The PDK used here is ASAP7 with modified .lib files: the timing, capacitance and power values were changed, while the .lef, .gds and wire RC files are unchanged. All results below are for the modified .lib, and differ from what the original PDK gives.

<file path="src/rtl/led_pkg.sv">
// Shared definitions for the switch-to-LED display controller.
// Provides the display mode encodings and the mode field width.
package led_pkg;

   localparam int MODE_W = 2;

   typedef enum logic [MODE_W-1:0] {
      MODE_PASS  = 2'd0,
      MODE_BLINK = 2'd1,
      MODE_CHASE = 2'd2,
      MODE_COUNT = 2'd3
   } mode_t;

endpackage

</file>
<file path="src/rtl/led_debounce.sv">
// Switch synchroniser and sample-agreement debouncer.
// Ports: clk, rst (sync, active-high), sw (async raw), db (debounced).
module led_debounce #(
   parameter int WIDTH           = 16,
   parameter int SYNC_STAGES     = 2,
   parameter int DEBOUNCE_CYCLES = 1_000_000
) (
   input  logic             clk,
   input  logic             rst,
   input  logic [WIDTH-1:0] sw,
   output logic [WIDTH-1:0] db
);

   localparam int CW = $clog2(DEBOUNCE_CYCLES);

   logic [WIDTH-1:0] sync_q [SYNC_STAGES];
   logic [WIDTH-1:0] sw_s;
   logic [WIDTH-1:0] prev;
   logic [WIDTH-1:0] agree;
   logic [CW-1:0]    cnt;
   logic             strobe;

   assign sw_s   = sync_q[SYNC_STAGES-1];
   assign strobe = (cnt == CW'(DEBOUNCE_CYCLES - 1));
   // A bit only moves when two consecutive samples agree on it.
   assign agree  = ~(sw_s ^ prev);

   always_ff @(posedge clk) begin
      if (rst) begin
         for (int i = 0; i < SYNC_STAGES; i++)
            sync_q[i] <= '0;
         cnt  <= '0;
         prev <= '0;
         db   <= '0;
      end else begin
         sync_q[0] <= sw;
         for (int i = 1; i < SYNC_STAGES; i++)
            sync_q[i] <= sync_q[i-1];
         cnt <= strobe ? '0 : cnt + 1'b1;
         if (strobe) begin
            db   <= (db & ~agree) | (sw_s & agree);
            prev <= sw_s;
         end
      end
   end

endmodule

</file>
<file path="src/rtl/led_mode_ctrl.sv">
// Debounced switch to LED driver with pass/blink/chase/count modes.
// Ports: clk, rst (sync, active-high), sw, mode, led, tick.
module led_mode_ctrl
   import led_pkg::*;
#(
   parameter int WIDTH           = 16,
   parameter int SYNC_STAGES     = 2,
   parameter int DEBOUNCE_CYCLES = 1_000_000,
   parameter int TICK_CYCLES     = 25_000_000
) (
   input  logic              clk,
   input  logic              rst,
   input  logic [WIDTH-1:0]  sw,
   input  logic [MODE_W-1:0] mode,
   output logic [WIDTH-1:0]  led,
   output logic              tick
);

   localparam int TW = $clog2(TICK_CYCLES);

   logic [WIDTH-1:0] db;
   logic [WIDTH-1:0] chase;
   logic [WIDTH-1:0] count;
   logic [WIDTH-1:0] led_nxt;
   logic [TW-1:0]    tcnt;
   logic             phase;
   logic             wrap;
   logic             mode_chg;
   mode_t            mode_q;

   led_debounce #(
      .WIDTH           (WIDTH),
      .SYNC_STAGES     (SYNC_STAGES),
      .DEBOUNCE_CYCLES (DEBOUNCE_CYCLES)
   ) u_db (
      .clk (clk),
      .rst (rst),
      .sw  (sw),
      .db  (db)
   );

   assign wrap     = (tcnt == TW'(TICK_CYCLES - 1));
   assign mode_chg = (mode_t'(mode) != mode_q);

   always_ff @(posedge clk) begin
      if (rst) begin
         mode_q <= MODE_PASS;
         tcnt   <= '0;
         tick   <= 1'b0;
         phase  <= 1'b1;
         chase  <= WIDTH'(1);
         count  <= '0;
         led    <= '0;
      end else begin
         mode_q <= mode_t'(mode);
         // tick still pulses on a colliding mode change
         tick   <= wrap;
         tcnt   <= (wrap || mode_chg) ? '0 : tcnt + 1'b1;
         led    <= led_nxt;
         if (mode_chg) begin
            phase <= 1'b1;
            chase <= WIDTH'(1);
            count <= '0;
         end else if (wrap) begin
            phase <= ~phase;
            chase <= {chase[WIDTH-2:0], chase[WIDTH-1]};
            count <= count + 1'b1;
         end
      end
   end

   always_comb begin
      led_nxt = db;
      unique case (mode_q)
         MODE_PASS:  led_nxt = db;
         MODE_BLINK: led_nxt = phase ? db : '0;
         MODE_CHASE: led_nxt = chase;
         MODE_COUNT: led_nxt = count;
      endcase
   end

endmodule

</file>
<file path="config.mk">
export PLATFORM = asap7
export DESIGN_NAME = led_mode_ctrl
export DESIGN_NICKNAME = d
export VERILOG_FILES = /design/src/rtl/led_pkg.sv /design/src/rtl/led_debounce.sv /design/src/rtl/led_mode_ctrl.sv
export SDC_FILE = /design/constraint.sdc
export NUM_CORES = 1
export LEC_CHECK = 0
export BUFFER_PORTS_ARGS = -buffer_cell BUFx2_ASAP7_75t_R
export CORE_UTILIZATION = 40
export CORNER = WC
export DETAILED_ROUTE_END_ITERATION = 8
export PLACE_DENSITY_LB_ADDON = 0.05
export SLEW_MARGIN = 20
export SYNTH_ARGS = -nofsm -noshare
export SYNTH_HDL_FRONTEND = slang
export SYNTH_SLANG_ARGS = --single-unit
export TNS_END_PERCENT = 1
export WC_NLDM_LIB_FILES = /design/modified/asap7sc7p5t_AO_RVT_SS_nldm_211120.lib /design/modified/asap7sc7p5t_INVBUF_RVT_SS_nldm_220122.lib /design/modified/asap7sc7p5t_OA_RVT_SS_nldm_211120.lib /design/modified/asap7sc7p5t_SIMPLE_RVT_SS_nldm_211120.lib /design/modified/asap7sc7p5t_SEQ_RVT_SS_nldm_220123.lib
</file>
<file path="constraint.sdc">
# times in ps, capacitances in fF
create_clock -name clk -period 810 [get_ports clk]
set_input_delay 162 -clock clk [delete_from_list [all_inputs] [get_ports clk]]
set_output_delay 162 -clock clk [all_outputs]
set_load 1 [all_outputs]
</file>
<file path="asap7_excerpts/config.mk">
# Some lines of asap7/config.mk
# A value set with ?= is a default, which the design's own settings replace.
export DONT_USE_CELLS          = *x1p*_ASAP7* *xp*_ASAP7*
export DONT_USE_CELLS          += SDF* ICG*
export IO_PLACER_H             ?= M4
export IO_PLACER_V             ?= M5
export MIN_ROUTING_LAYER       ?= M2
export MIN_CLK_ROUTING_LAYER   ?= M4
export MAX_ROUTING_LAYER       ?= M7
</file>
<file path="asap7_excerpts/tech.lef">
# Some lines of asap7/lef/asap7_tech_1x_201209.lef
LAYER M2
  TYPE ROUTING ;
  DIRECTION HORIZONTAL ;
  WIDTH 0.018 ;
  PITCH 0.045 0.036 ;
END M2
LAYER M3
  TYPE ROUTING ;
  DIRECTION VERTICAL ;
  PITCH 0.036 ;
  WIDTH 0.018 ;
END M3
LAYER M4
  TYPE ROUTING ;
  DIRECTION HORIZONTAL ;
  PITCH 0.048 ;
  WIDTH 0.024 ;
END M4
LAYER M5
  TYPE ROUTING ;
  DIRECTION VERTICAL ;
  PITCH 0.048 ;
  WIDTH 0.024 ;
END M5
LAYER M6
  TYPE ROUTING ;
  DIRECTION HORIZONTAL ;
  PITCH 0.064 ;
  WIDTH 0.032 ;
END M6
LAYER M7
  TYPE ROUTING ;
  DIRECTION VERTICAL ;
  PITCH 0.064 ;
  WIDTH 0.032 ;
  TYPE ROUTING ;
  DIRECTION VERTICAL ;
END M7
# Some lines of asap7/lef/asap7sc7p5t_28_R_1x_220121a.lef
SITE asap7sc7p5t
  CLASS CORE ;
  SIZE 0.054 BY 0.270 ;
END asap7sc7p5t
</file>
<file path="asap7_excerpts/setRC.tcl">
# Some lines of asap7/setRC.tcl
# kohm/um and fF/um, for estimates until the routed wires are extracted.
set_layer_rc -layer M2 -resistance 4.62311E-02 -capacitance 1.84542E-01
set_layer_rc -layer M3 -resistance 3.63251E-02 -capacitance 1.53955E-01
set_layer_rc -layer M4 -resistance 2.03083E-02 -capacitance 1.89434E-01
set_layer_rc -layer M5 -resistance 1.93005E-02 -capacitance 1.71593E-01
set_layer_rc -layer M6 -resistance 1.18619E-02 -capacitance 1.76146E-01
set_layer_rc -layer M7 -resistance 1.25311E-02 -capacitance 1.47030E-01
set_wire_rc -signal -resistance 3.23151E-02 -capacitance 1.73323E-01
set_wire_rc -clock -resistance 5.13971E-02 -capacitance 1.44549E-01
</file>
<file path="asap7_excerpts/modified/cells.lib">
/* modified .lib: these are not the original PDK's values */
/* An excerpt, not the whole library; the values are the modified ones that the flow read. Cells:
   for some kinds of gate, the type with the most instances after synthesis of run 1. It also covers
   part of the worst setup path after layout of run 1. Some of that path's arcs have their delay
   table, with only the index points near the path's slews and loads. Further tables are examples,
   with their first few index points only. Units and nominal conditions, the same in each file, are
   given once. Other cells, attributes and tables are omitted. */
/* /design/modified/asap7sc7p5t_AO_RVT_SS_nldm_211120.lib (modified) */
library (asap7sc7p5t_AO_RVT_SS_nldm_211120) {
  delay_model : table_lookup;
  capacitive_load_unit (1,ff);
  leakage_power_unit : "1pW";
  time_unit : "1ps";
  voltage_unit : "1V";
  nom_voltage : 0.63;
  lu_table_template (delay_template_7x7_x1) {
    variable_1 : input_net_transition;
    variable_2 : total_output_net_capacitance;
  }
  cell (AO21x1_ASAP7_75t_R) {
    area : 0.08748;
    leakage_power () {
      value : 1467.92;
    }
    pin (Y) {
      direction : output;
      function : "(A1 * A2) + (B)";
      max_capacitance : 46.08;
      timing () {
        related_pin : "A1";
        timing_sense : positive_unate;
        timing_type : combinational;
        cell_rise (delay_template_7x7_x1) {
          index_1 ("5, 10");
          index_2 ("0.72, 1.44");
          values ( \
            "25.021, 30.3453", \
            "26.3014, 31.6289" \
          );
        }
      }
    }
    pin (A1) {
      direction : input;
      capacitance : 0.499071;
    }
    pin (A2) {
      direction : input;
      capacitance : 0.512404;
    }
    pin (B) {
      direction : input;
      capacitance : 0.513267;
    }
  }
}
/* /design/modified/asap7sc7p5t_INVBUF_RVT_SS_nldm_220122.lib (modified) */
library (asap7sc7p5t_INVBUF_RVT_SS_nldm_211120) {
  lu_table_template (delay_template_7x7_x1) {
    variable_1 : input_net_transition;
    variable_2 : total_output_net_capacitance;
  }
  cell (BUFx2_ASAP7_75t_R) {
    area : 0.0729;
    leakage_power () {
      value : 2263.08;
    }
    pin (Y) {
      direction : output;
      function : "A";
      max_capacitance : 92.16;
      timing () {
        related_pin : "A";
        timing_sense : positive_unate;
        timing_type : combinational;
        cell_rise (delay_template_7x7_x1) {
          index_1 ("160, 320");
          index_2 ("2.88, 5.76, 11.52, 23.04");
          values ( \
            "67.3739, 77.3526, 96.3914, 133.641", \
            "87.2333, 97.8091, 116.596, 153.879" \
          );
        }
      }
    }
    pin (A) {
      direction : input;
      capacitance : 0.58754;
    }
  }
  cell (INVx1_ASAP7_75t_R) {
    area : 0.04374;
    leakage_power () {
      value : 968.806;
    }
    pin (Y) {
      direction : output;
      function : "!A";
      max_capacitance : 46.08;
      timing () {
        related_pin : "A";
        timing_sense : negative_unate;
        timing_type : combinational;
        cell_rise (delay_template_7x7_x1) {
          index_1 ("5, 10");
          index_2 ("0.72, 1.44, 2.88");
          values ( \
            "6.95522, 10.2363, 16.7151", \
            "8.19385, 11.4976, 17.9838" \
          );
        }
      }
    }
    pin (A) {
      direction : input;
      capacitance : 0.503526;
    }
  }
}
/* /design/modified/asap7sc7p5t_OA_RVT_SS_nldm_211120.lib (modified) */
library (asap7sc7p5t_OA_RVT_SS_nldm_211120) {
  lu_table_template (delay_template_7x7_x1) {
    variable_1 : input_net_transition;
    variable_2 : total_output_net_capacitance;
  }
  power_lut_template (power_template_7x7_x1) {
    variable_1 : input_transition_time;
    variable_2 : total_output_net_capacitance;
  }
  cell (OA211x2_ASAP7_75t_R) {
    area : 0.11664;
    leakage_power () {
      value : 2828.35;
    }
    pin (Y) {
      direction : output;
      function : "(A1 * B * C) + (A2 * B * C)";
      max_capacitance : 92.16;
      internal_power () {
        related_pin : "C";
        when : "(!A1 * A2 * B)";
        rise_power (power_template_7x7_x1) {
          index_1 ("5, 10");
          index_2 ("1.44, 2.88");
          values ( \
            "0.136994, 0.140584", \
            "0.13635, 0.13995" \
          );
        }
      }
    }
    pin (A1) {
      direction : input;
      capacitance : 0.547547;
    }
    pin (A2) {
      direction : input;
      capacitance : 0.582498;
    }
    pin (B) {
      direction : input;
      capacitance : 0.44158;
    }
    pin (C) {
      direction : input;
      capacitance : 0.453939;
    }
  }
  cell (OA31x2_ASAP7_75t_R) {
    area : 0.2187;
    pin (Y) {
      direction : output;
      function : "(A1 * B1) + (A2 * B1) + (A3 * B1)";
      max_capacitance : 92.16;
      timing () {
        related_pin : "A3";
        timing_sense : positive_unate;
        timing_type : combinational;
        cell_rise (delay_template_7x7_x1) {
          index_1 ("5, 10, 20");
          index_2 ("1.44, 2.88");
          values ( \
            "35.7577, 41.7718", \
            "37.0239, 43.0476", \
            "39.8807, 45.8881" \
          );
        }
      }
    }
    pin (A1) {
      direction : input;
      capacitance : 0.993592;
    }
    pin (A2) {
      direction : input;
      capacitance : 0.998745;
    }
    pin (A3) {
      direction : input;
      capacitance : 1.21495;
    }
    pin (B1) {
      direction : input;
      capacitance : 0.564051;
    }
  }
}
/* /design/modified/asap7sc7p5t_SIMPLE_RVT_SS_nldm_211120.lib (modified) */
library (asap7sc7p5t_SIMPLE_RVT_SS_nldm_211120) {
  lu_table_template (delay_template_7x7_x1) {
    variable_1 : input_net_transition;
    variable_2 : total_output_net_capacitance;
  }
  power_lut_template (power_template_7x7_x1) {
    variable_1 : input_transition_time;
    variable_2 : total_output_net_capacitance;
  }
  cell (AND3x1_ASAP7_75t_R) {
    area : 0.08748;
    leakage_power () {
      value : 1507.8;
    }
    pin (Y) {
      direction : output;
      function : "(A * B * C)";
      max_capacitance : 46.08;
      timing () {
        related_pin : "C";
        timing_sense : positive_unate;
        timing_type : combinational;
        cell_rise (delay_template_7x7_x1) {
          index_1 ("20, 40, 80, 160");
          index_2 ("0.72, 1.44, 2.88, 5.76, 11.52, 23.04");
          values ( \
            "22.475, 25.9971, 32.1426, 43.5296, 65.739, 109.931", \
            "24.7403, 28.276, 34.4089, 45.7973, 68.0112, 112.205", \
            "28.4047, 32.0395, 38.3368, 49.8459, 72.0792, 116.208", \
            "34.0015, 37.8064, 44.2259, 55.8285, 78.2898, 122.507" \
          );
        }
      }
    }
    pin (A) {
      direction : input;
      capacitance : 0.576101;
    }
    pin (B) {
      direction : input;
      capacitance : 0.53669;
    }
    pin (C) {
      direction : input;
      capacitance : 0.53586;
    }
  }
  cell (NAND2x1_ASAP7_75t_R) {
    area : 0.08748;
    leakage_power () {
      value : 1152.49;
    }
    pin (Y) {
      direction : output;
      function : "(!A) + (!B)";
      max_capacitance : 46.08;
      timing () {
        related_pin : "A";
        timing_sense : negative_unate;
        timing_type : combinational;
        cell_rise (delay_template_7x7_x1) {
          index_1 ("5, 10");
          index_2 ("0.72, 1.44");
          values ( \
            "9.20868, 12.1286", \
            "10.2202, 13.1652" \
          );
        }
      }
    }
    pin (A) {
      direction : input;
      capacitance : 1.13763;
    }
    pin (B) {
      direction : input;
      capacitance : 1.13707;
    }
  }
  cell (NOR2x1_ASAP7_75t_R) {
    area : 0.08748;
    leakage_power () {
      value : 1109.07;
    }
    pin (Y) {
      direction : output;
      function : "(!A * !B)";
      max_capacitance : 46.08;
      timing () {
        related_pin : "B";
        timing_sense : negative_unate;
        timing_type : combinational;
        cell_rise (delay_template_7x7_x1) {
          index_1 ("40, 80");
          index_2 ("1.44, 2.88, 5.76");
          values ( \
            "24.9816, 34.3731, 51.4439", \
            "31.4271, 44.1397, 63.5411" \
          );
        }
      }
      internal_power () {
        related_pin : "B";
        rise_power (power_template_7x7_x1) {
          index_1 ("5, 10, 20");
          index_2 ("0.72, 1.44");
          values ( \
            "0.204132, 0.207103", \
            "0.198659, 0.202222", \
            "0.194243, 0.197142" \
          );
        }
      }
    }
    pin (A) {
      direction : input;
      capacitance : 0.930803;
    }
    pin (B) {
      direction : input;
      capacitance : 0.946097;
    }
  }
  cell (OR3x1_ASAP7_75t_R) {
    area : 0.08748;
    leakage_power () {
      value : 1490.16;
    }
    pin (Y) {
      direction : output;
      function : "(A) + (B) + (C)";
      max_capacitance : 46.08;
    }
    pin (A) {
      direction : input;
      capacitance : 0.505245;
    }
    pin (B) {
      direction : input;
      capacitance : 0.470031;
    }
    pin (C) {
      direction : input;
      capacitance : 0.47051;
    }
  }
  cell (OR5x1_ASAP7_75t_R) {
    area : 0.11664;
    pin (Y) {
      direction : output;
      function : "(A) + (B) + (C) + (D) + (E)";
      max_capacitance : 46.08;
      timing () {
        related_pin : "A";
        timing_sense : positive_unate;
        timing_type : combinational;
        cell_fall (delay_template_7x7_x1) {
          index_1 ("20, 40, 80");
          index_2 ("1.44, 2.88, 5.76, 11.52");
          values ( \
            "56.3506, 65.6569, 80.6376, 106.328", \
            "59.8152, 69.1058, 84.0865, 109.747", \
            "67.9204, 77.2113, 92.2462, 117.916" \
          );
        }
      }
    }
    pin (A) {
      direction : input;
      capacitance : 0.444413;
    }
    pin (B) {
      direction : input;
      capacitance : 0.39996;
    }
    pin (C) {
      direction : input;
      capacitance : 0.398538;
    }
    pin (D) {
      direction : input;
      capacitance : 0.399716;
    }
    pin (E) {
      direction : input;
      capacitance : 0.433936;
    }
  }
  cell (XNOR2x2_ASAP7_75t_R) {
    area : 0.16038;
    leakage_power () {
      value : 5707.13;
    }
    pin (Y) {
      direction : output;
      function : "(A * B) + (!A * !B)";
      max_capacitance : 92.16;
      timing () {
        related_pin : "A";
        timing_sense : positive_unate;
        timing_type : combinational;
        when : "B";
        cell_rise (delay_template_7x7_x1) {
          index_1 ("5, 10");
          index_2 ("1.44, 2.88, 5.76");
          values ( \
            "20.3023, 24.0491, 30.5229", \
            "21.1449, 24.893, 31.3674" \
          );
        }
      }
    }
    pin (A) {
      direction : input;
      capacitance : 0.929257;
    }
    pin (B) {
      direction : input;
      capacitance : 0.884555;
    }
  }
}
/* /design/modified/asap7sc7p5t_SEQ_RVT_SS_nldm_220123.lib (modified) */
library (asap7sc7p5t_SEQ_RVT_SS_nldm_220123) {
  lu_table_template (delay_template_7x7) {
    variable_1 : input_net_transition;
    variable_2 : total_output_net_capacitance;
  }
  power_lut_template (passive_power_template_7x1) {
    variable_1 : input_transition_time;
  }
  cell (DFFHQNx1_ASAP7_75t_R) {
    area : 0.2916;
    leakage_power () {
      value : 3683.44;
    }
    pin (QN) {
      direction : output;
      function : "IQN";
      max_capacitance : 46.08;
      timing () {
        related_pin : "CLK";
        timing_sense : non_unate;
        timing_type : rising_edge;
        cell_fall (delay_template_7x7) {
          index_1 ("20, 40");
          index_2 ("1.44, 2.88, 5.76, 11.52");
          values ( \
            "62.836, 72.7779, 87.2579, 110.924", \
            "68.0249, 77.9692, 92.4517, 116.16" \
          );
        }
      }
    }
    pin (CLK) {
      direction : input;
      capacitance : 0.571697;
      internal_power () {
        when : "(!D * !QN)";
        fall_power (passive_power_template_7x1) {
          index_1 ("5, 10, 20");
          values ( \
            "0.374581, 0.372835, 0.369435" \
          );
        }
      }
    }
    pin (D) {
      direction : input;
      capacitance : 0.671649;
    }
    ff (IQN,IQNN) {
      clocked_on : "CLK";
      next_state : "!D";
    }
  }
}
</file>
(results with the modified .lib)
; ---- Word level (Yosys, flattened, before mapping)
; Memory sizes are Yosys's and may differ from the RTL's.
; Cells that the tools add are included.
[word_totals]
reg_bits = 129
output_inout_bits = 17
word_cells = 41
mem_count = 1
in_bits = 20
ramBits = 32
[memory_table]
columns = memory, depth, word_bits, read_ports, rd_ports_with_merged_regs, wr, line
row1 = u_db.sync_q, 2, 16, 2, 0, 2, led_debounce.sv:16  ; logic [WIDTH-1:0] sync_q [SYNC_STAGES];
[classes]
n_reduce_logical = 5
n_eq_ne = 6
bitwise_logic = 9
n_mux = 7
addsub = 3
[op_table]
columns = operator, count
row1 = $pmux W16 S4, 1
row2 = $mux W16, 3
row3 = $and A16 B16 Y16, 2
row4 = $not A16 Y16, 2
row5 = $add A25 B1 Y25 const B, 1
row6 = $eq A25 B25 Y1 const B, 1
row7 = $add A20 B1 Y20 const B, 1
row8 = $eq A20 B20 Y1 const B, 1
row9 = $add A16 B1 Y16 const B, 1
row10 = $or A16 B16 Y16, 1
row11 = $xor A16 B16 Y16, 1
row12 = $reduce_or A2 Y1, 3
row13 = $eq A2 B2 Y1 const B, 2
row14 = $mux W1, 3
row15 = $eq A2 B1 Y1 const B, 1
row16 = $logic_not A2 Y1, 1
row17 = $ne A2 B2 Y1, 1
row18 = $or A1 B1 Y1, 2
row19 = $logic_or A1 B1 Y1, 1
row20 = $not A1 Y1, 1

; ---- Depth between registers and ports, before layout
; Gate-level depths: netlist of run 1.
[logic_depth]
ltp_word = 5
depth_mapped = 9
mapped_depth_nobuf = 5

; ---- Cells and area by module
; A second synthesis of run 1 with hierarchy kept.
[unflattened]
hier_cells = 776
hier_area_um2 = 105.851
[modules_own_cells]
columns = module, seq_area_each_um2, cells_per_inst, area_per_inst_um2, n_inst
row1 = led_debounce, 24.494, 370, 53.421, 1
row2 = led_mode_ctrl, 22.453, 406, 52.430, 1

; ---- Worst setup path after synthesis of run 1
; Ideal clock, no wire load.
[synth_path]
path_type = register to register
from = reg tcnt[0]
to = reg count[10]
required_time_ps = 787.3
setup_time_ps = 22.7
setup_slack_ps = 379.9
arrival_time_ps = 407.4
period_less_slack_ps = 430.1
n_path_buf = 4
stages_incl_launch_ff = 10
cell_sequence = DFFHQNx1 > OR5x1 > BUFx3 > OR2x2 > BUFx6f > OR4x1 > BUFx6f > BUFx6f > OR4x1 > AOI211x1
[synth_between]
elab_chain_cells = 1
[synth_lines]
columns = element, line
row1 = "start, declared", led_mode_ctrl.sv:25  ; logic [TW-1:0] tcnt;
row2 = "start signal, assigned", led_mode_ctrl.sv:58  ; tcnt <= (wrap || mode_chg) ? '0 : tcnt + 1'b1;
row3 = $eq A25 B25 Y1, led_mode_ctrl.sv:42  ; assign wrap = (tcnt == TW'(TICK_CYCLES - 1));
row4 = "end signal, assigned", led_mode_ctrl.sv:67  ; count <= count + 1'b1;
row5 = "end, declared", led_mode_ctrl.sv:23  ; logic [WIDTH-1:0] count;
; No other way between the ends.
; A chain may end at the register's enable or synchronous reset.

; ---- Worst setup path in the final report of run 1
[layout_path]
from = reg u_db.cnt[0]
to = reg u_db.db[13]
[layout_between]
elab_chain_cells = 1
[layout_lines]
columns = element, line
row1 = "start, declared", led_debounce.sv:20  ; logic [CW-1:0] cnt;
row2 = "start signal, assigned", led_debounce.sv:39  ; cnt <= strobe ? '0 : cnt + 1'b1;
row3 = $eq A20 B20 Y1, led_debounce.sv:24  ; assign strobe = (cnt == CW'(DEBOUNCE_CYCLES - 1));
row4 = "end signal, assigned", led_debounce.sv:41  ; db <= (db & ~agree) | (sw_s & agree);
row5 = "end, declared", led_debounce.sv:11  ; output logic [WIDTH-1:0] db
; No other way between the ends.

; ---- The excerpt's cells in the synthesized netlist of run 1
[synth_cells_by_type]
columns = lib_cell, count, total_area_um2
row1 = DFFHQNx1, 161, 46.948
row2 = INVx1, 88, 3.849
row3 = NOR2x1, 63, 5.511
row4 = NAND2x1, 60, 5.249
row5 = AND3x1, 54, 4.724
row6 = OA211x2, 49, 5.715
row7 = OR3x1, 43, 3.762
row8 = BUFx2, 34, 2.479
row9 = AO21x1, 27, 2.362
row10 = OA31x2, 16, 3.499
row11 = OR5x1, 9, 1.050
row12 = XNOR2x2, 6, 0.962
row13 = types not in the excerpt (15), 154, 16.053
row14 = total, 764, 102.162

; ---- Slew, load and delay along the final worst setup path of run 1
; Extracted parasitics: loads include the wires, and delays are computed at the effective capacitance, not at the whole load.
[layout_launch]
path_type = register to register
launch_clk_at_ps = 133.2
[layout_arcs]
columns = lib_cell, pins, edge_in_out, input_wire_delay_ps, input_slew_ps, output_load_fF, arc_delay_ps, t_out_ps
row1 = DFFHQNx1, CLK->QN, rise->fall, 0.0, 27.4, 4.86, 84.4, 217.5
row2 = OR5x1, A->Y, fall->fall, 0.5, 58.7, 4.37, 80.4, 298.5
row3 = NOR2x1, B->Y, fall->rise, 0.6, 55.4, 2.06, 32.0, 331.0
row4 = AND3x1, C->Y, rise->rise, 0.2, 42.7, 19.20, 94.5, 425.7
row5 = BUFx2, A->Y, rise->rise, 7.3, 179.6, 11.31, 97.6, 530.7
row6 = AND3x1, C->Y, rise->rise, 0.6, 92.6, 1.28, 32.1, 563.4
row7 = OA31x2, A3->Y, rise->rise, 0.1, 17.6, 0.94, 37.1, 600.6
[layout_path_end]
arrival_time_ps = 600.6
required_time_ps = 923.0
setup_slack_ps = 322.3

(results with the modified .lib)
==> impl_metrics.tcl, run 1 <==
set metrics [dict create \
    outcome "complete, no violations" \
    reg2reg_slack_ps 322 \
    fillers 1260 \
    tightest_slew_ps 242 \
    p_switching_uw 98.1 \
    dp_hpwl_um 1140 \
    fin_cells 912 \
    cts.sinks 161 \
    die-area_um2 323 \
    min_path_type "in -> reg" \
    areaGrowthSynthToFinish_pct 9.05 \
    ys_seq_elements 161 \
    final_hold_viol_count 0 \
    avgRoutedWirePerCell_um 1.87 \
    path_class "reg -> reg" \
    final.setup.tns_ps 0 \
    gp_congestion 0.524 \
    clock_latency_ps 136 \
    worstPathRequired_ps 923 \
    pwr-share-comb 0.044 \
    synth_fp_nets 784 \
    track_usage 0.0656 \
    ctsHoldBuffers 0 \
    drive_gt1_frac 0.293 \
    m2_usage 0.154 \
    p_leak_uw 1.64 \
    critPathSlowestCell "BUFx2" \
    cts_setup_buffers 0 \
    rows 58 \
    synth_top_cell_area_share 0.460 \
    pwr-share-clk 0.497 \
    synth_top_area_cell "DFFHQNx1" \
    pin_count 37 \
    sw_frac_of_total 0.284 \
    critPathMaxStageDelay_ps 98 \
    share_seq_of_total_power 0.458 \
    wl_um 1710 \
    vias 6176 \
    internal_power_uw 245 \
    synth.top_cells.by_area "DFFHQNx1 46%, OA211x2 5.6%, NOR2x1 5.4%, NAND2x1 5.1%, AND3x1 4.6%" \
    finalCritPeriodShare 0.602 \
    cts_tree "built" \
    h-tree-depth 4 \
    nets 804 \
    cts_buffers 17 \
    post_cts_resized 0 \
    initial_core_util 0.410 \
    drv_slew 0 \
    grt_max_degree 59 \
    core_area_um2 249 \
    grt_pass1_vias 5846 \
    syn_area_um2 102 \
    irDropWorstVdd_v 0.00148 \
    first_pass_iters 3 \
    gr-usage-m4 0.0172 \
    synth.distinct_cells 27 \
    syn_avg_cell_area_um2 0.134 \
    clk_pin_slew_ps 29 \
    fin_skew_ps 11.0 \
    final_common_cell "DFFHQNx1" \
    die_w_um 18.0 \
    drtIter0Drc 91 \
    antennaDiodeCount 0 \
    endpoint_kind "flip-flop" \
    io_buffers 36 \
    multi_input_area_um2 47.8 \
    final_area_um2 111 \
    finalWorstSetupSlack_ps 322 \
    crit_chain "OR5x1, NOR2x1, AND3x1, BUFx2, AND3x1, OA31x2" \
    grt.busiest_layer "M2" \
    final_cell_mix "161 x DFFHQNx1, 87 x INVx1, 63 x NOR2x1, 60 x NAND2x1, 54 x AND3x1" \
    power.density_nw_per_um2 3100 \
    crit_path_frequent_cell "AND3x1" \
    grt_remaining_overflow 0 \
    cts_buffer_depth 2 \
    ant_nets 0 \
    critPathArrivalTime_ps 601 \
    post-route-drc-count 0 \
    path_max_fanout 21 \
    use_m3 0.133 \
    ff_latch_area_um2 46.9 \
    fmax_ghz 2.05 \
    pre_cts_ws_ps 256 \
    final_util 0.447 \
    clockRootBuffer "BUFx4" \
    synth_cells 764 \
    setup_violations 0 \
    yosysSeqAreaShare 0.460 \
    ys_warn_count 1 \
    dp_cells 879 \
    grt_pass1_wl_um 2800 \
    slew_headroom 0.244 \
    critPathLaunchType "flip-flop" \
    via_per_inst 6.77 \
    die_y_um 18.0 \
    rsz0062_at_grt "false" \
    cap_violations 0 \
    place_area_um2 105 \
    period_minus_slack_ps 488 \
]
==> cell type report <==
class	count	area share
multi-input cells	473	0.429
flip-flops and latches	161	0.421
inverters	88	0.0347
clock buffers	19	0.0319
well taps	116	0.0304
repair buffers	43	0.0302
clock inverters	12	0.0220
==> per-stage QoR <==
step           hold slack [ps]  total power [uW]
2_1_floorplan             56.1               177
3_3_place_gp              57.0               179
3_5_place_dp              56.6               179
4_1_cts                   44.2               348
5_1_grt                   38.7               355
6_report                  47.6               345
==> critical path: cells and delay by family, from the launching register on <==
family                 cells  cell delay, ps
AND/OR/NAND/NOR            4             239
buffers and inverters      1              98
flip-flops                 1              84
AO/OA/AOI/OAI              1              37
==> flip-flops by register name, summed over array words and instances, names as in the netlist <==
| name | flops |
|---|---|
| tick | 1 |
| mode_q | 2 |
| chase | 16 |
| u_db.db | 16 |
| u_db.sync_q | 32 |
| count | 16 |
| led | 16 |
| tcnt | 25 |
| phase | 1 |
| u_db.cnt | 20 |
| u_db.prev | 16 |
==> synthesized netlist by cell type <==
library cell / number
NAND3x1: 1
OR4x1: 22
AOI211x1: 1
AOI21x1: 16
OA21x2: 16
BUFx12f: 1
OR3x1: 43
AND5x1: 1
BUFx2: 34
AND2x2: 51
OR5x1: 9
OA211x2: 49
BUFx3: 4
XNOR2x2: 6
DFFHQNx1: 161
OA31x2: 16
OR2x2: 14
NOR2x1: 63
OAI21x1: 14
AND4x1: 2
BUFx6f: 3
AO21x1: 27
NOR3x1: 2
XOR2x2: 6
NAND2x1: 60
INVx1: 88
AND3x1: 54
==> routing by layer <==
layer  wire [um]  vias to the layer above  part of all wire
M7             0                        -                 0
M6             0                        0                 0
M5            28                        0             0.016
M4            69                       29             0.040
M3           846                      191              0.50
M2           760                     3361              0.45
M1             -                     2595                 -
==> path summary, 6_finish.rpt <==
path,from,end,cells past startpoint
max reg2reg,u_db.cnt[0],u_db.db[13],6
min reg2reg,u_db.sync_q[0][10],u_db.sync_q[0][26],1
max,u_db.cnt[0],u_db.db[13],6
min,sw[14],u_db.sync_q[0][14],2
==> power by group through the flow <==
stage	clock (uW)	combinational [uW]	sequential (uW)
4_1_cts	175	15.4	158
3_3_place_gp	0	15.3	164
6_report	172	15.2	158
2_1_floorplan	0	13.5	163
3_5_place_dp	0	15.4	164
5_1_grt	181	16.2	158
==> cells by family after synthesis <==
group / count (synthesis) / synth area share
flops: 161 / 0.460
compound gates: 139 / 0.165
xor+xnor: 12 / 0.0188
buf+inv: 130 / 0.0722
simple gates: 322 / 0.284
(Power assumes the default switching activity.)
==> run 2, diff against run 1 <==
==> constraint.sdc (replaced) <==
# times in ps, capacitances in fF
create_clock -name clk -period 490 [get_ports clk]
set_input_delay 98 -clock clk [delete_from_list [all_inputs] [get_ports clk]]
set_output_delay 98 -clock clk [all_outputs]
set_load 1 [all_outputs]
(results with the modified .lib)
==> run 2 against run 1 <==
Compared with the run above: cell area is 1.8% higher; clock-buffer cell count is 1 lower; global-route usage hardly changed; register-to-register slack worse by 290 ps; sequential power is 65% higher; cell count is 2.7% higher; wire length is 0.23% lower; largest cell class unchanged; non-clock buffer count is 24 higher.
==> impl_metrics.tcl, run 2 (synthesized netlist as in run 1, its figures left out) <==
set metrics [dict create \
    path_class "reg -> reg" \
    h-tree-depth 4 \
    pwr-share-comb 0.048 \
    io_buffers 36 \
    final.setup.tns_ps 0 \
    final_common_cell "DFFHQNx1" \
    fin_cells 937 \
    critPathMaxStageDelay_ps 78 \
    p_leak_uw 1.69 \
    first_pass_iters 3 \
    track_usage 0.0657 \
    initial_core_util 0.410 \
    largest_reg_flops 32 \
    tightest_slew_ps 215 \
    sw_frac_of_total 0.294 \
    crit_chain "OR4x1, OR5x1, OR4x1, BUFx3, OA211x2, AO21x1" \
    fillers 1226 \
    cts_buffer_depth 2 \
    final_hold_viol_count 0 \
    drtIter0Drc 103 \
    nets 828 \
    core_area_um2 249 \
    p_switching_uw 170 \
    cp-endpoint "count[4]" \
    crit_start "tcnt[19]" \
    via_per_inst 6.78 \
    pwr-share-clk 0.503 \
    largest_register "u_db.sync_q" \
    slew_headroom 0.329 \
    fmax_ghz 2.21 \
    rsz0062_at_grt "false" \
    reg2reg_from "tcnt[19]" \
    post-route-drc-count 0 \
    grt_pass1_vias 6213 \
    internal_power_uw 407 \
    irDropWorstVdd_v 0.00254 \
    areaGrowthSynthToFinish_pct 11.0 \
    ant_nets 0 \
    critPathSlowestCell "DFFHQNx1" \
    clk_pin_slew_ps 32 \
    reg2reg_slack_ps 37 \
    pre_cts_ws_ps 49.6 \
    path_max_fanout 26 \
    wl_um 1700 \
    reg_top3 "u_db.sync_q (32), tcnt (25), u_db.cnt (20)" \
    cts_buffers 17 \
    period_minus_slack_ps 453 \
    pin_count 37 \
    r2r_cells 6 \
    clockRootBuffer "BUFx4" \
    drv_slew 0 \
    worst-path-stages 6 \
    worstPathRequired_ps 617 \
    critPathTopFamily "simple AND/OR/NAND/NOR gates" \
    critPathBufInv 1 \
    fin_skew_ps 10.7 \
    fin_total_pwr_uw 579 \
    die-area_um2 323 \
    antennaDiodeCount 0 \
    cts_tree "built" \
    cts.sinks 161 \
    die_y_um 18.0 \
    gp_congestion 0.516 \
    power.density_nw_per_um2 5110 \
    finalWorstSetupSlack_ps 37.2 \
    clock_latency_ps 137 \
    cts_setup_buffers 0 \
    finalCritPeriodShare 0.924 \
    grt_max_degree 49 \
    dp_cells 887 \
    critPathLaunchType "flip-flop" \
    outcome "complete, no violations" \
    avgRoutedWirePerCell_um 1.82 \
    min_path_type "in -> reg" \
    vias 6355 \
    r2r_end "count[4]" \
    endpoint_kind "flip-flop" \
    cap_violations 0 \
    drive_gt1_frac 0.314 \
    crit_path_frequent_cell "OR4x1" \
    share_seq_of_total_power 0.449 \
    setup_violations 0 \
    grt_pass1_wl_um 2820 \
    final_cell_mix "161 x DFFHQNx1, 87 x INVx1, 63 x NOR2x1, 61 x BUFx2, 60 x NAND2x1" \
    grt_remaining_overflow 0 \
    rows 58 \
    critPathArrivalTime_ps 580 \
    die_w_um 18.0 \
    dp_hpwl_um 1180 \
]
-- run 2: timing repair --
item / in CTS / in global routing
hold buffers: 18 / 0
endpoints found under the hold margin: 18 / 0
resized for setup: 0 / 0
setup endpoints to repair: 0 / 0
-- run 2: power groups by stage --
stage / Sequential (uW) / Combinational [uW] / Clock (uW)
after detailed placement: 269 / 25.9 / 0
after floorplan: 269 / 21.7 / 0
after CTS: 260 / 28.0 / 297
after global placement: 269 / 25.6 / 0
final: 260 / 27.6 / 291
after global routing: 260 / 29.3 / 306
-- run 2: how the worst min path moves through the flow --
stage | startpoint | endpoint | slack [ps] | cells after the start
after floorplan | u_db.sync_q[0][0] | u_db.sync_q[0][16] | 56 | 1
after global placement | u_db.sync_q[0][11] | u_db.sync_q[0][27] | 56 | 1
after detailed placement | u_db.sync_q[0][11] | u_db.sync_q[0][27] | 57 | 1
after CTS | sw[11] | u_db.sync_q[0][11] | 5 | 3
after global routing | sw[12] | u_db.sync_q[0][12] | 2 | 3
final | sw[11] | u_db.sync_q[0][11] | 7 | 3
-- run 2: per-stage QoR --
step	util	cell area (um^2)	hold WS, ps
after global placement	0.425	106	56.4
after global routing	0.454	113	1.80
final	0.454	113	7.48
after CTS	0.454	113	4.77
after floorplan	-	102	56.1
after detailed placement	0.425	106	56.7
-- run 2: metal layers --
layer  up-vias  part of all wire  GRT usage  routed length (um)
M7           -                 0          0                   0
M6           0                 0          0                   0
M5           0             0.016     0.0145                  27
M4          28             0.048     0.0202                  81
M3         186              0.49      0.133                 836
M2        3497              0.44      0.153                 754
M1        2644                 -          -                   -
-- run 2: worst reg2reg max path: stages, from the launching register on --
cell      delay (ps)
DFFHQNx1          78
OR4x1             64
OR5x1             62
OR4x1             59
BUFx3             71
OA211x2           74
AO21x1            36
-- run 2: final cells by class --
class,count,area (um^2),area share
multi-input cells,473,47.8,0.422
clock inverters,14,2.68,0.0237
clock buffers,18,3.44,0.0303
well taps,116,3.38,0.0298
inverters,88,3.86,0.0341
repair buffers,67,5.22,0.0460
flip-flops and latches,161,46.9,0.414
==> run 3, diff against run 2 <==
--- a/config.mk
+++ b/config.mk
@@ -6,8 +6,11 @@
 export NUM_CORES = 1
 export LEC_CHECK = 0
 export BUFFER_PORTS_ARGS = -buffer_cell BUFx2_ASAP7_75t_R
+export CELL_PAD_IN_SITES_DETAIL_PLACEMENT = 0
+export CELL_PAD_IN_SITES_GLOBAL_PLACEMENT = 1
 export CORE_UTILIZATION = 40
 export CORNER = WC
+export CTS_BUF_LIST = BUFx16f_ASAP7_75t_R
 export DETAILED_ROUTE_END_ITERATION = 8
 export PLACE_DENSITY_LB_ADDON = 0.05
 export SLEW_MARGIN = 20
(results with the modified .lib)
==> run 3 against run 2 <==
Compared with the run above: non-clock buffer count fell by 19; die area did not move; clock skew fell by 0.14 ps; via count fell by 3.7%; sequential share of layout area fell by 0.23 points; sequential power barely moved; worst setup slack improved by 4.2 ps; cell area rose by 0.55%; wire length fell by 0.47%; critical endpoint is now count[14].
==> impl_metrics.tcl, run 3 (synthesized netlist as in run 1, its figures left out) <==
set metrics [dict create \
    cts_buffers 17 \
    cts_tree "built" \
    finalCritPeriodShare 0.916 \
    die-area_um2 323 \
    internal_power_uw 484 \
    largest_register "u_db.sync_q" \
    critPathArrivalTime_ps 527 \
    drv_slew 0 \
    share_seq_of_total_power 0.390 \
    critPathTopFamily "simple AND/OR/NAND/NOR gates" \
    irDropWorstVdd_v 0.00353 \
    ant_nets 0 \
    grt_pass1_vias 5981 \
    grt_max_degree 49 \
    critPathLaunchType "flip-flop" \
    hold_start "sw[11]" \
    initial_core_util 0.410 \
    rsz0062_at_grt "false" \
    rows 58 \
    fillers 1264 \
    pwr-share-comb 0.038 \
    post_cts_resized 0 \
    first_pass_iters 3 \
    dp_hpwl_um 1170 \
    min_path_type "in -> reg" \
    min_path_cells 2 \
    die_w_um 18.0 \
    fmax_ghz 2.23 \
    path_max_fanout 22 \
    m3_length_um 829 \
    reg2reg_from "tcnt[19]" \
    die_y_um 18.0 \
    pin_count 37 \
    critPathSlowestCell "DFFHQNx1" \
    final.setup.tns_ps 0 \
    clock_latency_ps 92 \
    track_usage 0.0663 \
    clk_pin_slew_ps 22 \
    whs_ps 30.7 \
    nets 809 \
    m4WireLength_um 85 \
    tightest_slew_ps 179 \
    areaGrowthSynthToFinish_pct 11.6 \
    wl_um 1690 \
    sw_frac_of_total 0.276 \
    crit_path_frequent_cell "OR4x1" \
    p_switching_uw 185 \
    grt_remaining_overflow 0 \
    final_cell_mix "161 x DFFHQNx1, 88 x INVx1, 63 x NOR2x1, 60 x NAND2x1, 54 x AND3x1" \
    holdPathEnd "u_db.sync_q[0][11]" \
    cts_buffer_depth 2 \
    ctsHoldBuffers 0 \
    pwr-share-clk 0.572 \
    period_minus_slack_ps 449 \
    endpoint_kind "flip-flop" \
    p_leak_uw 1.72 \
    critPathBufInv 1 \
    final_hold_viol_count 0 \
    r2r_end "count[14]" \
    gp_congestion 0.530 \
    io_buffers 36 \
    fin_total_pwr_uw 670 \
    avgRoutedWirePerCell_um 1.84 \
    final_area_um2 114 \
    reg2reg_slack_ps 41 \
    final_common_cell "DFFHQNx1" \
    grt_pass1_wl_um 2840 \
    power.density_nw_per_um2 5880 \
    clockRootBuffer "BUFx16f" \
    reg_top3 "u_db.sync_q (32), tcnt (25), u_db.cnt (20)" \
    wl_m2_um 757 \
    cts.sinks 161 \
    worstPathRequired_ps 568 \
    cap_violations 0 \
    antennaDiodeCount 0 \
    h-tree-depth 4 \
    via_per_inst 6.67 \
    cts_setup_buffers 0 \
    outcome "complete, no violations" \
    fin_skew_ps 10.5 \
    post-route-drc-count 0 \
    slew_headroom 0.440 \
    place_area_um2 106 \
    path_class "reg -> reg" \
    core_area_um2 249 \
    setup_violations 0 \
    critPathMaxStageDelay_ps 75 \
    drive_gt1_frac 0.297 \
    crit_chain "OR4x1, OR5x1, OR4x1, BUFx6f, OA211x2, AO21x1" \
    drtIter0Drc 126 \
    largest_reg_flops 32 \
    vias 6119 \
    r2r_cells 6 \
]
[run 3: changes by cell type in the layout (fill, tap and decap cells not counted), sizes merged]
cell  delta
INV      +1
BUF     -20
[run 3: worst max-delay path by stage]
stage	start	end	slack [ps]	cells after the start
floorplan	tcnt[0]	count[10]	60	9
global placement	tcnt[19]	tcnt[21]	54	6
detailed placement	tcnt[19]	tcnt[19]	49	6
CTS	tcnt[19]	count[2]	46	6
global route	tcnt[19]	count[14]	29	6
finish	tcnt[19]	count[14]	41	6
[run 3: worst register-to-register path, delay by kind of cell, from the launching register on]
family | cells | stage delay [ps]
compound gates | 2 | 102
buf+inv | 1 | 59
flops | 1 | 75
simple gates | 3 | 201
[run 3: final cells by class]
| class | instances | area [um^2] | area share |
|---|---|---|---|
| tap | 116 | 3.38 | 0.0297 |
| clock inverter | 15 | 2.74 | 0.0240 |
| sequential | 161 | 46.9 | 0.412 |
| clock buffer | 17 | 5.45 | 0.0478 |
| inverter | 88 | 3.86 | 0.0339 |
| timing repair buffer | 48 | 3.78 | 0.0331 |
| multi-input combinational | 473 | 47.8 | 0.420 |
[run 3: layer usage]
| metal | up-vias | share of wire | GRT usage |
|---|---|---|---|
| M1 | 2606 | - | - |
| M2 | 3334 | 0.45 | 0.155 |
| M3 | 155 | 0.49 | 0.133 |
| M4 | 24 | 0.050 | 0.0216 |
| M5 | 0 | 0.012 | 0.0145 |
| M6 | 0 | 0 | 0 |
| M7 | - | 0 | 0 |
[run 3: power groups by stage]
stage	Combinational (uW)	Sequential [uW]	Clock, uW
finish	25.6	261	383
global route	27.2	261	399
CTS	25.9	262	388
detailed placement	25.9	269	0
global placement	25.7	269	0
floorplan	21.7	269	0
[run 3: through the flow]
| stage | setup slack, ps | utilization | std cells |
|---|---|---|---|
| finish | 41.3 | 0.457 | 918 |
| global route | 29.0 | 0.457 | 918 |
| CTS | 45.6 | 0.457 | 918 |
| detailed placement | 49.3 | 0.424 | 886 |
| global placement | 54.3 | 0.424 | 886 |
| floorplan | 59.9 | - | 764 |
